### config.mk
export PLATFORM = ihp-sg13g2
export DESIGN_NAME = dispense_sequencer
export DESIGN_NICKNAME = d
export VERILOG_FILES = /design/src/rtl/dispense_sequencer.sv
export SDC_FILE = /design/constraint.sdc
export NUM_CORES = 1
export LEC_CHECK = 0
export BUFFER_PORTS_ARGS = -buffer_cell sg13g2_buf_2
export CORE_MARGIN = 25
export CORE_UTILIZATION = 38
export CTS_CLUSTER_DIAMETER = 120
export CTS_CLUSTER_SIZE = 8
export DETAILED_ROUTE_END_ITERATION = 10
export PLACE_DENSITY = 0.66
export SLEW_MARGIN = 15
export SYNTH_ARGS = -nofsm -noshare
export SYNTH_HDL_FRONTEND = slang
export SYNTH_SLANG_ARGS = --single-unit
### constraint.sdc
create_clock -name clk -period 1.4 [get_ports clk]
set_input_delay 0.14 -clock clk [delete_from_list [all_inputs] [get_ports clk]]
set_output_delay 0.14 -clock clk [all_outputs]
set_load 0.01 [all_outputs]
### src/rtl/dispense_sequencer.sv
// dispense_sequencer: stepper dose then timed DC PWM phase, handshaked with the host via req/ack.
module dispense_sequencer #(
   parameter int SMALL_STEPS = 200,
   parameter int MED_STEPS   = 400,
   parameter int LARGE_STEPS = 800,
   parameter int DC_TICKS    = 1000,
   parameter int PWM_PERIOD  = 100,
   parameter int PWM_DUTY    = 50
) (
   input  logic       clk,
   input  logic       rst,
   input  logic       step_tick,
   input  logic       pwm_tick,
   input  logic       req,
   input  logic [1:0] amount,
   output logic       stepper_step,
   output logic       stepper_dir,
   output logic [1:0] dc_dir,
   output logic       dc_pwm,
   output logic       ack,
   output logic       busy,
   output logic       err
);
   typedef enum logic [2:0] {IDLE, STEP, DC, DONE, ERR} state_e;
   localparam logic [11:0] S_T    = 12'(SMALL_STEPS);
   localparam logic [11:0] M_T    = 12'(MED_STEPS);
   localparam logic [11:0] L_T    = 12'(LARGE_STEPS);
   localparam logic [11:0] DC_T   = 12'(DC_TICKS);
   localparam logic [7:0]  P_LAST = 8'(PWM_PERIOD - 1);
   localparam logic [7:0]  P_DUTY = 8'(PWM_DUTY);
   state_e      state_q, state_d;
   logic [1:0]  amt_q, amt_d;
   logic        step_q, step_d;
   logic        arm_q, arm_d;
   logic [11:0] step_cnt_q, step_cnt_d;
   logic [11:0] dc_cnt_q, dc_cnt_d;
   logic [7:0]  pwm_cnt_q, pwm_cnt_d;
   logic [11:0] target;
   assign target = amt_q == 2'b00 ? S_T : amt_q == 2'b01 ? M_T : L_T;
   always_comb begin
      state_d    = state_q;
      amt_d      = amt_q;
      step_d     = step_q;
      arm_d      = arm_q;
      step_cnt_d = step_cnt_q;
      dc_cnt_d   = dc_cnt_q;
      pwm_cnt_d  = pwm_cnt_q;
      case (state_q)
         IDLE: begin
            arm_d = arm_q | ~req;
            if (req && arm_q) begin
               amt_d   = amount;
               arm_d   = 1'b0;
               state_d = amount == 2'b11 ? ERR : STEP;
            end
         end
         STEP: begin
            if (!req) state_d = IDLE;
            else if (step_tick) begin
               step_d = ~step_q;
               if (step_q) begin
                  step_cnt_d = step_cnt_q + 12'd1;
                  if (step_cnt_d == target) state_d = DC;
               end
            end
         end
         DC: begin
            if (!req) state_d = IDLE;
            else begin
               if (pwm_tick) pwm_cnt_d = pwm_cnt_q == P_LAST ? 8'd0 : pwm_cnt_q + 8'd1;
               if (step_tick) begin
                  dc_cnt_d = dc_cnt_q + 12'd1;
                  if (dc_cnt_d == DC_T) state_d = DONE;
               end
            end
         end
         DONE, ERR: state_d = req ? state_q : IDLE;
         default: state_d = IDLE;
      endcase
      // Each phase's counters live only while that phase is (still) active.
      if (state_d != STEP) begin
         step_d     = 1'b0;
         step_cnt_d = 12'd0;
      end
      if (state_d != DC) begin
         dc_cnt_d  = 12'd0;
         pwm_cnt_d = 8'd0;
      end
   end
   always_ff @(posedge clk) begin
      if (rst) begin
         state_q      <= IDLE;
         amt_q        <= 2'b00;
         step_q       <= 1'b0;
         arm_q        <= 1'b0;
         step_cnt_q   <= 12'd0;
         dc_cnt_q     <= 12'd0;
         pwm_cnt_q    <= 8'd0;
         stepper_step <= 1'b0;
         stepper_dir  <= 1'b0;
         dc_dir       <= 2'b10;
         dc_pwm       <= 1'b0;
         ack          <= 1'b0;
         busy         <= 1'b0;
         err          <= 1'b0;
      end else begin
         state_q      <= state_d;
         amt_q        <= amt_d;
         step_q       <= step_d;
         arm_q        <= arm_d;
         step_cnt_q   <= step_cnt_d;
         dc_cnt_q     <= dc_cnt_d;
         pwm_cnt_q    <= pwm_cnt_d;
         stepper_step <= step_d;
         stepper_dir  <= 1'b0;
         dc_dir       <= state_d == DC ? 2'b01 : 2'b10;
         dc_pwm       <= state_d == DC && pwm_cnt_d < P_DUTY;
         ack          <= state_d == DONE;
         busy         <= state_d == STEP || state_d == DC;
         err          <= state_d == ERR;
      end
   end
endmodule

==> out/results.ini, run 1 <==
[layout]
layout-drive-gt1-share_pct = 17.15
fillers = 673
n_antenna_cell = 0
fin_area_sq_um = 5469
nets = 384
seq_area_sq_um = 2166
multi_input_area_sq_um = 2226
area_delta_synth_final_pct = 21.48
fin_cells = 379

[placement]
dp.cells = 355
portBuffers = 13
place_congestion = 0.4609
placed_cell_area_sq_um = 5073
hpwl_um = 5612

[floorplan]
start_util_pct = 39.38
dieArea_sq_um = 25230
core_sq_um = 11430
fp.dieW_um = 158.8
rows = 28
dieHeight_um = 158.8
taps = 0
num_io_pins = 15

[cts]
numCtsBuffers = 9
clkTransAtPathRegs_ns = 0.05
clk_latency_ns = 0.24
htreeDepth = 3
clockBufferDepth = 2
cts_tree = built
clock_sinks = 44
clockRootBuffer = buf_4

[routing]
firstDrtPassIters = 4
drtAntennaViolNets = 0
wire_per_inst_um = 19.24
drtIter0Drc = 120
drc = 0
viasPerCell = 5.367
num_vias = 2034
routed_wl_um = 7291

[synth]
synth_common_cells = dfrbpq_1, nor2_1, nand2_1
yosys_warnings = 1
netlist.top_cell.by_area = dfrbpq_1
synth_cell_type_count = 35
synthesis.instances = 275
synth_ff_type = dfrbpq_1
synthTopCellsByArea = dfrbpq_1, nor2_1, xor2_1
synth_top_area_share_pct = 47.88
synthMostInstantiatedCell = dfrbpq_1
synth-seq-cells = 44
avgSynthCellArea_sq_um = 16.37
yosysSeqAreaShare_pct = 47.88
syn_area_sq_um = 4502

[power]
intPower_mw = 1.965
power_frac_comb_pct = 2.5
powerDensity_nw_per_um2 = 419.7
switchingPower_mw = 0.3295
clkPwrFrac_pct = 23.2
swShare_pct = 14.35
seqPwrFrac_pct = 74.3
ir_worst_vdd_v = 0.002781
power_leakage_nw = 390.1

[worst_setup_path]
crit_chain = and4_2, mux2_1, a221oi_1, a21o_1, a22oi_1, buf_4, buf_1, nor2b_2
critPathLaunchType = flop
ff2ff_setup_slack_ns = -0.03
cp_data_required_time_ns = 1.51
critical_path.slowest_cell = and4_2
max_stage_delay_ns = 0.22
path_class = reg -> reg
reg2reg_from = step_cnt_q[1]
end_kind = flop
arrival_ns = 1.54
reg2regPathDepth = 8
cp_max_fo = 8
r2r_end = pwm_cnt_q[6]

[sta]
finalHoldViolCount = 0
relSlewSlack_pct = 90.67
tightestPinTransition_ns = 0.2339
setup-tns-final_ns = -0.1275
setup_viol = 9
skew_ns = 0.006367
min_period_ns = 1.429
worst_slack_ns = -0.02916
timing.fmax_ghz = 0.6997
grt_setup_unrepaired = yes
slew_viol_final = 0
period_share_pct = 102.1
drv_fanout = 0

[global_route]
grt_util_metal4_pct = 0
use_metal3_pct = 6.718
grt_pass1_vias = 2162
antenna_found_initial = 0
grt_busiest_layer = Metal2
overflow = 0
grt_pass1_wl_um = 12380
grt_usage_pct = 4.151
grt_max_degree = 9
metal2_usage_pct = 10.27

[hold_path]
hold_path.class = in -> reg
worstHoldPathCells = 3
worstHoldStart = rst
worstHoldEndpoint = state_q[0]

[status]
status = complete, but fails checks
violations = negative setup slack

[job]
max-cap-violations = 0

power by group through the flow:
stage | registers [mW] | logic (mW) | clock network, mW
floorplan | 1.72 | 0.0356 | 0
global placement | 1.73 | 0.0523 | 0
detailed placement | 1.73 | 0.0534 | 0
CTS | 1.70 | 0.0538 | 0.553
global route | 1.70 | 0.0668 | 0.604
finish | 1.70 | 0.0579 | 0.533
how the worst max path moves through the flow:
stage	start	endpoint	cells past startpoint	slack, ns
after global placement	step_cnt_q[0]	pwm_cnt_q[5]	8	-0.0009
after detailed placement	step_cnt_q[1]	pwm_cnt_q[2]	7	-0.05
after CTS	step_cnt_q[3]	dc_pwm	7	-0.02
final	step_cnt_q[1]	pwm_cnt_q[6]	8	-0.03
after floorplan	step_cnt_q[3]	dc_cnt_q[3]	8	0.007
after global routing	step_cnt_q[1]	dc_pwm	8	-0.13
final cells by class:
type | count | area share, %
Multi-Input combinational cell | 204 | 40.71
Timing Repair Buffer | 60 | 9.622
Clock inverter | 4 | 0.3981
Clock buffer | 9 | 2.389
Inverter | 13 | 1.294
Tie cell | 45 | 5.972
Sequential cell | 44 | 39.62
worst max-delay path, delay by kind of cell, from the launching register on:
kind / cells / cell delay [ns]
compound gates: 3 / 0.45
mux: 1 / 0.17
flops: 1 / 0.20
simple gates: 2 / 0.26
buf+inv: 2 / 0.22
registers in the layout (all words and copies together), names as in the netlist, 2 cells and up:
name        cells
dc_dir          2
dc_cnt_q       12
amt_q           2
state_q         2
pwm_cnt_q       8
step_cnt_q     12
layout by cell type (no fill, tap or decap), drive strengths merged:
master | Yosys | final
nor2 | 37 | 37
nand3 | 12 | 12
and4 | 2 | 2
nor4 | 5 | 5
tiehi | 1 | 44
inv | 13 | 17
a21o | 6 | 6
nand2b | 5 | 5
nand4 | 12 | 12
tielo | 1 | 1
or4 | 1 | 1
mux2 | 6 | 6
dfrbpq | 44 | 44
o21ai | 10 | 10
xnor2 | 14 | 14
a21oi | 7 | 7
buf | 12 | 69
or2 | 3 | 3
a22oi | 1 | 1
a221oi | 3 | 3
nor2b | 7 | 7
nand2 | 23 | 23
xor2 | 17 | 17
and2 | 5 | 5
nor3 | 20 | 20
nand3b | 4 | 4
and3 | 4 | 4
metrics by stage:
| stage | utilization, % | power [mW] | setup WS (ns) | hold WS, ns |
|---|---|---|---|---|
| 2_1_floorplan | - | 1.761 | 0.007476 | 0.1928 |
| 3_3_place_gp | 44.38 | 1.779 | -0.0008595 | 0.3040 |
| 3_5_place_dp | 44.38 | 1.780 | -0.05486 | 0.3125 |
| 4_1_cts | 46.27 | 2.310 | -0.01827 | 0.1208 |
| 5_1_grt | 47.84 | 2.373 | -0.1311 | 0.1050 |
| 6_report | 47.84 | 2.295 | -0.02916 | 0.1346 |
routing by layer:
layer	share of wire (%)	routed length [um]	vias up
Metal5	0	0	-
Metal1	-	-	1128
Metal4	1.8	129	0
Metal2	55	4007	889
Metal3	43	3155	17
logic make-up (layout without fill, tap and decap cells):
logic type | Yosys count | count (layout) | synth area share [%]
AOI/OAI and AO/OA | 27 | 27 | 6.448
and+or+nand+nor | 140 | 140 | 27.93
DFF | 44 | 44 | 47.88
xor gates and xnor gates | 31 | 31 | 9.996
buffers and inverters | 25 | 86 | 4.958
other | 2 | 45 | 0.3225
muxes | 6 | 6 | 2.459
what timing repair did:
action,CTS,global route
hold buffers,0,0
setup buffers,4,8
setup endpoints to repair,20,33
resized for setup,8,25
pin swaps,5,21
No activity file was read; power rests on OpenSTA's default activity.
==> run 2, diff against run 1 <==
- CORE_UTILIZATION: 38 -> 43
- PLACE_DENSITY: 0.66 -> default
==> run 2 against run 1 <==
  * Combinational power hardly changed
  * Final area is 0.36% higher
  * Sequential cell count stayed put
  * Critical path type unchanged
  * Utilization is 7.0 points higher
  * The flow still finishes with violations (negative setup slack)
==> out/results.ini, run 2 (synthesis gave the netlist of run 1 again) <==
[placement]
dp.cells = 357  ; was 355
place_congestion = 0.4577  ; was 0.4609
hpwl_um = 5341  ; was 5612 um
portBuffers = 13  ; unchanged

[floorplan]
taps = 0  ; unchanged
dieArea_sq_um = 23200  ; was 25230 sq um
start_util_pct = 45.01  ; was 39.38%
core_sq_um = 10000  ; was 11430 sq um
dieHeight_um = 152.3  ; was 158.8 um
rows = 26  ; was 28
num_io_pins = 15  ; unchanged
fp.dieW_um = 152.3  ; was 158.8 um

[worst_setup_path]
path_class = reg -> reg  ; unchanged
end_kind = flop  ; unchanged
crit_chain = and4_2, nand4_1, a21o_1, a221oi_1, a22oi_1, buf_4, buf_16, a221oi_1  ; was and4_2, mux2_1, a221oi_1, a21o_1, a22oi_1, buf_4, buf_1, nor2b_2
arrival_ns = 1.50  ; was 1.54 ns
critPathLaunchType = flop  ; unchanged
cp_data_required_time_ns = 1.49  ; was 1.51 ns
max_stage_delay_ns = 0.22  ; about the same
crit_top_cell = a221oi_1
cp_max_fo = 7  ; was 8
critical_path.slowest_cell = and4_2  ; unchanged

[global_route]
grt_pass1_vias = 2068  ; was 2162
grt_usage_pct = 4.349  ; was 4.151%
grt_max_degree = 9  ; unchanged
antenna_found_initial = 0  ; unchanged
grt_pass1_wl_um = 11930  ; was 12380 um
overflow = 0  ; unchanged

[status]
violations = negative setup slack  ; unchanged
status = complete, but fails checks  ; unchanged

[routing]
num_vias = 1995  ; was 2034
firstDrtPassIters = 4  ; unchanged
routed_wl_um = 7043  ; was 7291 um
wire_per_inst_um = 18.58  ; was 19.24 um
drtAntennaViolNets = 0  ; unchanged
viasPerCell = 5.264  ; was 5.367
drc = 0  ; unchanged
drtIter0Drc = 84  ; was 120

[sta]
setup_viol = 6  ; was 9
grt_setup_unrepaired = yes  ; unchanged
relSlewSlack_pct = 90.44  ; was 90.67%
period_share_pct = 101.0  ; was 102.1%
drv_fanout = 0  ; unchanged
skew_ns = 0.005254  ; was 0.006367 ns
worst_slack_ns = -0.01399  ; was -0.02916 ns
whs_ns = 0.1183  ; was 0.1346 ns
timing.fmax_ghz = 0.7072  ; was 0.6997 GHz
tightestPinTransition_ns = 0.2397  ; was 0.2339 ns
slew_viol_final = 0  ; unchanged
setup-tns-final_ns = -0.03639  ; was -0.1275 ns
min_period_ns = 1.414  ; was 1.429 ns
finalHoldViolCount = 0  ; unchanged

[cts]
hold_buffers = 0  ; unchanged
htreeDepth = 3  ; unchanged
clockBufferDepth = 2  ; unchanged
clkTransAtPathRegs_ns = 0.04  ; was 0.05 ns
cts_tree = built  ; unchanged
clockRootBuffer = buf_4  ; unchanged
numCtsBuffers = 9  ; unchanged
clk_latency_ns = 0.23  ; was 0.24 ns
clock_sinks = 44  ; unchanged

[layout]
fin_cells = 379  ; unchanged
n_antenna_cell = 0  ; unchanged
final_common_cell = tiehi  ; unchanged
fin_util_pct = 54.88  ; was 47.84%
nets = 384  ; unchanged
largest_registers = dc_cnt_q: 12 flops, step_cnt_q: 12 flops, pwm_cnt_q: 8 flops  ; unchanged
most-common-layout-cells = tiehi, dfrbpq_1, buf_1, nor2_1, nand2_1  ; unchanged
area_delta_synth_final_pct = 21.93  ; was 21.48%
layout-drive-gt1-share_pct = 15.57  ; was 17.15%

[power]
swShare_pct = 13.95  ; was 14.35%
seqPwrFrac_pct = 74.6  ; was 74.3%
switchingPower_mw = 0.3190  ; was 0.3295 mW
clkPwrFrac_pct = 22.9  ; was 23.2%
intPower_mw = 1.967  ; was 1.965 mW
ir_worst_vdd_v = 0.002616  ; was 0.002781 V
power_frac_comb_pct = 2.5  ; about the same
powerDensity_nw_per_um2 = 416.5  ; was 419.7 nW/um^2
power_leakage_nw = 298.4  ; was 390.1 nW

[job]
max-cap-violations = 0  ; unchanged

[hold_path]
hold_path.class = in -> reg  ; unchanged

[run 2: cell count changes in the layout (fill, tap and decap cells not counted)]
cell | previous run | this run
buf_1 | 36 | 37
buf_16 | 0 | 1
buf_2 | 17 | 16
buf_4 | 15 | 13
buf_8 | 1 | 2
nand2_1 | 22 | 23
nand2_2 | 1 | 0
nor2_1 | 32 | 36
nor2_2 | 5 | 1
[run 2: power groups by stage]
stage	clock network [mW]	registers, mW	logic [mW]
after floorplan	0	1.72	0.0356
after global placement	0	1.73	0.0541
after detailed placement	0	1.73	0.0544
after CTS	0.545	1.70	0.0546
after global routing	0.592	1.70	0.0664
final	0.523	1.71	0.0581
[run 2: routing by layer]
| metal | part of all wire, % | wire length [um] | GRT usage, % | vias up |
|---|---|---|---|---|
| Metal5 | 0 | 0 | 0 | - |
| Metal3 | 42 | 2932 | 6.900 | 16 |
| Metal4 | 1.4 | 97 | 0 | 0 |
| Metal2 | 57 | 4013 | 10.94 | 844 |
| Metal1 | - | - | - | 1135 |
[run 2: final timing paths]
path,start,to,slack [ns],cells after the start
max,step_cnt_q[3],dc_pwm,-0.01,8
min,req,err,0.12,3
max reg2reg,step_cnt_q[3],dc_pwm,-0.01,8
min reg2reg,state_q[1],err,0.32,1
[run 2: stage by stage]
stage	power, mW	area, sq um	setup slack (ns)
2_1_floorplan	1.761	4814	0.007476
3_3_place_gp	1.781	5129	0.008324
3_5_place_dp	1.781	5129	-0.03605
4_1_cts	2.303	5331	-0.006524
5_1_grt	2.362	5489	-0.1142
6_report	2.286	5489	-0.01399
[run 2: what timing repair did]
item                                    in CTS  in global routing
endpoints found under the setup margin      14                 35
setup buffers                                2                  7
resized for setup                            8                 17
pin swaps                                    4                 18
[run 2: cell type report]
type | instances | area [sq um]
fillers | 581 | 4512
multi-input cells | 204 | 2208
flip-flops and latches | 44 | 2166
repair buffers | 60 | 564.3
tie cells | 45 | 326.6
clock buffers | 9 | 130.6
inverters | 13 | 70.76
clock inverters | 4 | 21.77
[run 2: worst max-delay path: cells and delay by family, from the launching register on]
family | cells | cell delay [ns]
compound gates | 4 | 0.48
buf+inv | 2 | 0.19
flops | 1 | 0.20
simple gates | 2 | 0.41
==> run 3, diff against run 2 <==
- BUFFER_PORTS_ARGS: -buffer_cell sg13g2_buf_2 -> default
- CORE_ASPECT_RATIO: default -> 1.4
- DONT_BUFFER_PORTS: default -> 1
- REMOVE_ABC_BUFFERS: default -> 1
==> run 3 against run 2 <==
  * Largest power group unchanged
  * Utilization decreased by 0.73 points
  * Clock power increased by 1%
  * Global-route usage increased by 0.38 points
  * Non-clock buffer count decreased by 4
  * Sequential power about the same
  * Fmax decreased by 1.5%
  * Hold slack got worse by 0.081 ns
  * The run still ends with negative setup slack unresolved
  * First-iteration DRC count increased by 36%
==> out/results.ini, run 3 (synthesis gave the netlist of run 1 again) <==
[placement]
hpwl_um = 5697  ; was 5341 um
portBuffers = 0  ; was 13
place_congestion = 0.4404  ; was 0.4577
pre_cts_ws_ns = -0.02209  ; was -0.03605 ns

[routing]
drtIter0Drc = 114  ; was 84
routed_wl_um = 7553  ; was 7043 um
drtAntennaViolNets = 0  ; unchanged
drc = 0  ; unchanged
num_vias = 2039  ; was 1995
wire_per_inst_um = 20.14  ; was 18.58 um
firstDrtPassIters = 4  ; unchanged
viasPerCell = 5.437  ; was 5.264

[layout]
fillers = 570  ; was 581
area_delta_synth_final_pct = 21.12  ; was 21.93%
final_common_cell = tiehi  ; unchanged
layout-drive-gt1-share_pct = 13.60  ; was 15.57%
nets = 380  ; was 384
multi_input_area_sq_um = 2208  ; unchanged
seq_area_sq_um = 2163  ; was 2166 sq um
largest_registers = dc_cnt_q: 12 flops, step_cnt_q: 12 flops, pwm_cnt_q: 8 flops  ; unchanged
fin_util_pct = 54.15  ; was 54.88%
most-common-layout-cells = tiehi, dfrbpq_1, buf_1, nor2_1, nand2_1  ; unchanged
n_antenna_cell = 0  ; unchanged

[sta]
grt_setup_unrepaired = yes  ; unchanged
finalHoldViolCount = 0  ; unchanged
period_share_pct = 102.5  ; was 101.0%
relSlewSlack_pct = 90.00  ; was 90.44%
slew_viol_final = 0  ; unchanged
min_period_ns = 1.435  ; was 1.414 ns
skew_ns = 0.004751  ; was 0.005254 ns
setup_viol = 13  ; was 6
tightestPinTransition_ns = 0.2507  ; was 0.2397 ns
setup-tns-final_ns = -0.2221  ; was -0.03639 ns
worst_slack_ns = -0.03540  ; was -0.01399 ns
timing.fmax_ghz = 0.6967  ; was 0.7072 GHz
drv_fanout = 0  ; unchanged

[hold_path]
hold_path.class = in -> reg  ; unchanged

[power]
powerDensity_nw_per_um2 = 418.5  ; was 416.5 nW/um^2
ir_worst_vdd_v = 0.002420  ; was 0.002616 V
p_total_mw = 2.282  ; was 2.286 mW
power_leakage_nw = 309.8  ; was 298.4 nW

[worst_setup_path]
path_class = reg -> reg  ; unchanged
arrival_ns = 1.55  ; was 1.50 ns
critical_path.slowest_cell = dfrbpq_2  ; was and4_2
max_stage_delay_ns = 0.19  ; was 0.22 ns
end_kind = flop  ; unchanged
cp_top_family = compound AO/OA/AOI/OAI gates  ; unchanged
cp_data_required_time_ns = 1.51  ; was 1.49 ns
critPathLaunchType = flop  ; unchanged
cp_max_fo = 6  ; was 7
worst-path-buf-inv = 5  ; was 2
crit_chain = nand4_1, buf_2, buf_8, o21ai_1, a21o_1, a221oi_1, a22oi_1, buf_2, buf_8, buf_1, nor2_2  ; was and4_2, nand4_1, a21o_1, a221oi_1, a22oi_1, buf_4, buf_16, a221oi_1

[floorplan]
taps = 0  ; unchanged
num_io_pins = 15  ; unchanged
rows = 31  ; was 26
fp.dieW_um = 136.5  ; was 152.3 um
dieHeight_um = 171.1  ; was 152.3 um
dieArea_sq_um = 23350  ; was 23200 sq um
start_util_pct = 44.71  ; was 45.01%
core_sq_um = 10070  ; was 10000 sq um

[global_route]
grt_pass1_wl_um = 12210  ; was 11930 um
grt_max_degree = 9  ; unchanged
grt_pass1_vias = 2000  ; was 2068
grt_usage_pct = 4.726  ; was 4.349%
antenna_found_initial = 0  ; unchanged
overflow = 0  ; unchanged

[cts]
clockBufferDepth = 2  ; unchanged
clk_latency_ns = 0.23  ; about the same
clockRootBuffer = buf_4  ; unchanged
cts_tree = built  ; unchanged
htreeDepth = 3  ; unchanged
clock_sinks = 44  ; unchanged
clkTransAtPathRegs_ns = 0.05  ; was 0.04 ns
numCtsBuffers = 9  ; unchanged

[status]
status = complete, but fails checks  ; unchanged
violations = negative setup slack  ; unchanged

[job]
max-cap-violations = 0  ; unchanged

-- run 3: cell count changes in the layout (fill, tap and decap cells not counted), moves of 2 or more --
cell           previous run  this run
buf_2                    16        10
dfrbpq_1                 38        40
buf_8                     2         5
buf_4                    13        10
dfrbpq_2                  6         4
dlygate4sd3_1             0         2
-- run 3: where the power goes --
group,total (mW),internal (mW),switching [mW]
Combinational,0.0485,0.0174,0.0311
Clock,0.528,0.245,0.283
Sequential,1.70,1.70,0.00501
-- run 3: metrics by stage --
stage,instance area [sq um],hold slack [ns],instances
2_1_floorplan,4661,0.1928,306
3_3_place_gp,5030,0.1976,351
3_5_place_dp,5030,0.1998,351
4_1_cts,5294,0.02369,370
5_1_grt,5452,0.01091,375
6_report,5452,0.03705,375
-- run 3: repair_timing --
| item | 4_1_cts | 5_1_grt |
|---|---|---|
| hold buffers | 2 | 0 |
| setup endpoints to repair | 15 | 36 |
| setup buffers | 4 | 6 |
| pin swaps | 8 | 17 |
| hold endpoints to repair | 5 | 0 |
| gates resized for setup | 11 | 22 |
-- run 3: worst paths after layout --
| kind | startpoint | to | slack (ns) | depth (start not counted) |
|---|---|---|---|---|
| min | rst | err | 0.04 | 2 |
| max | step_cnt_q[3] | pwm_cnt_q[7] | -0.04 | 11 |
| max reg2reg | step_cnt_q[3] | pwm_cnt_q[7] | -0.04 | 11 |
| min reg2reg | state_q[0] | err | 0.33 | 1 |
-- run 3: area by class of cell --
class	count	share of cell area [%]
repair buffers	56	9.750
multi-input cells	204	40.50
inverters	13	1.298
tie cells	45	5.990
clock inverters	4	0.3993
flip-flops and latches	44	39.67
clock buffers	9	2.396
-- run 3: metal layers --
| layer | wire (um) | vias up | GRT usage, % |
|---|---|---|---|
| Metal1 | - | 1121 | - |
| Metal2 | 4657 | 884 | 13.27 |
| Metal3 | 2705 | 34 | 6.375 |
| Metal4 | 190 | 0 | 0 |
| Metal5 | 0 | - | 0 |
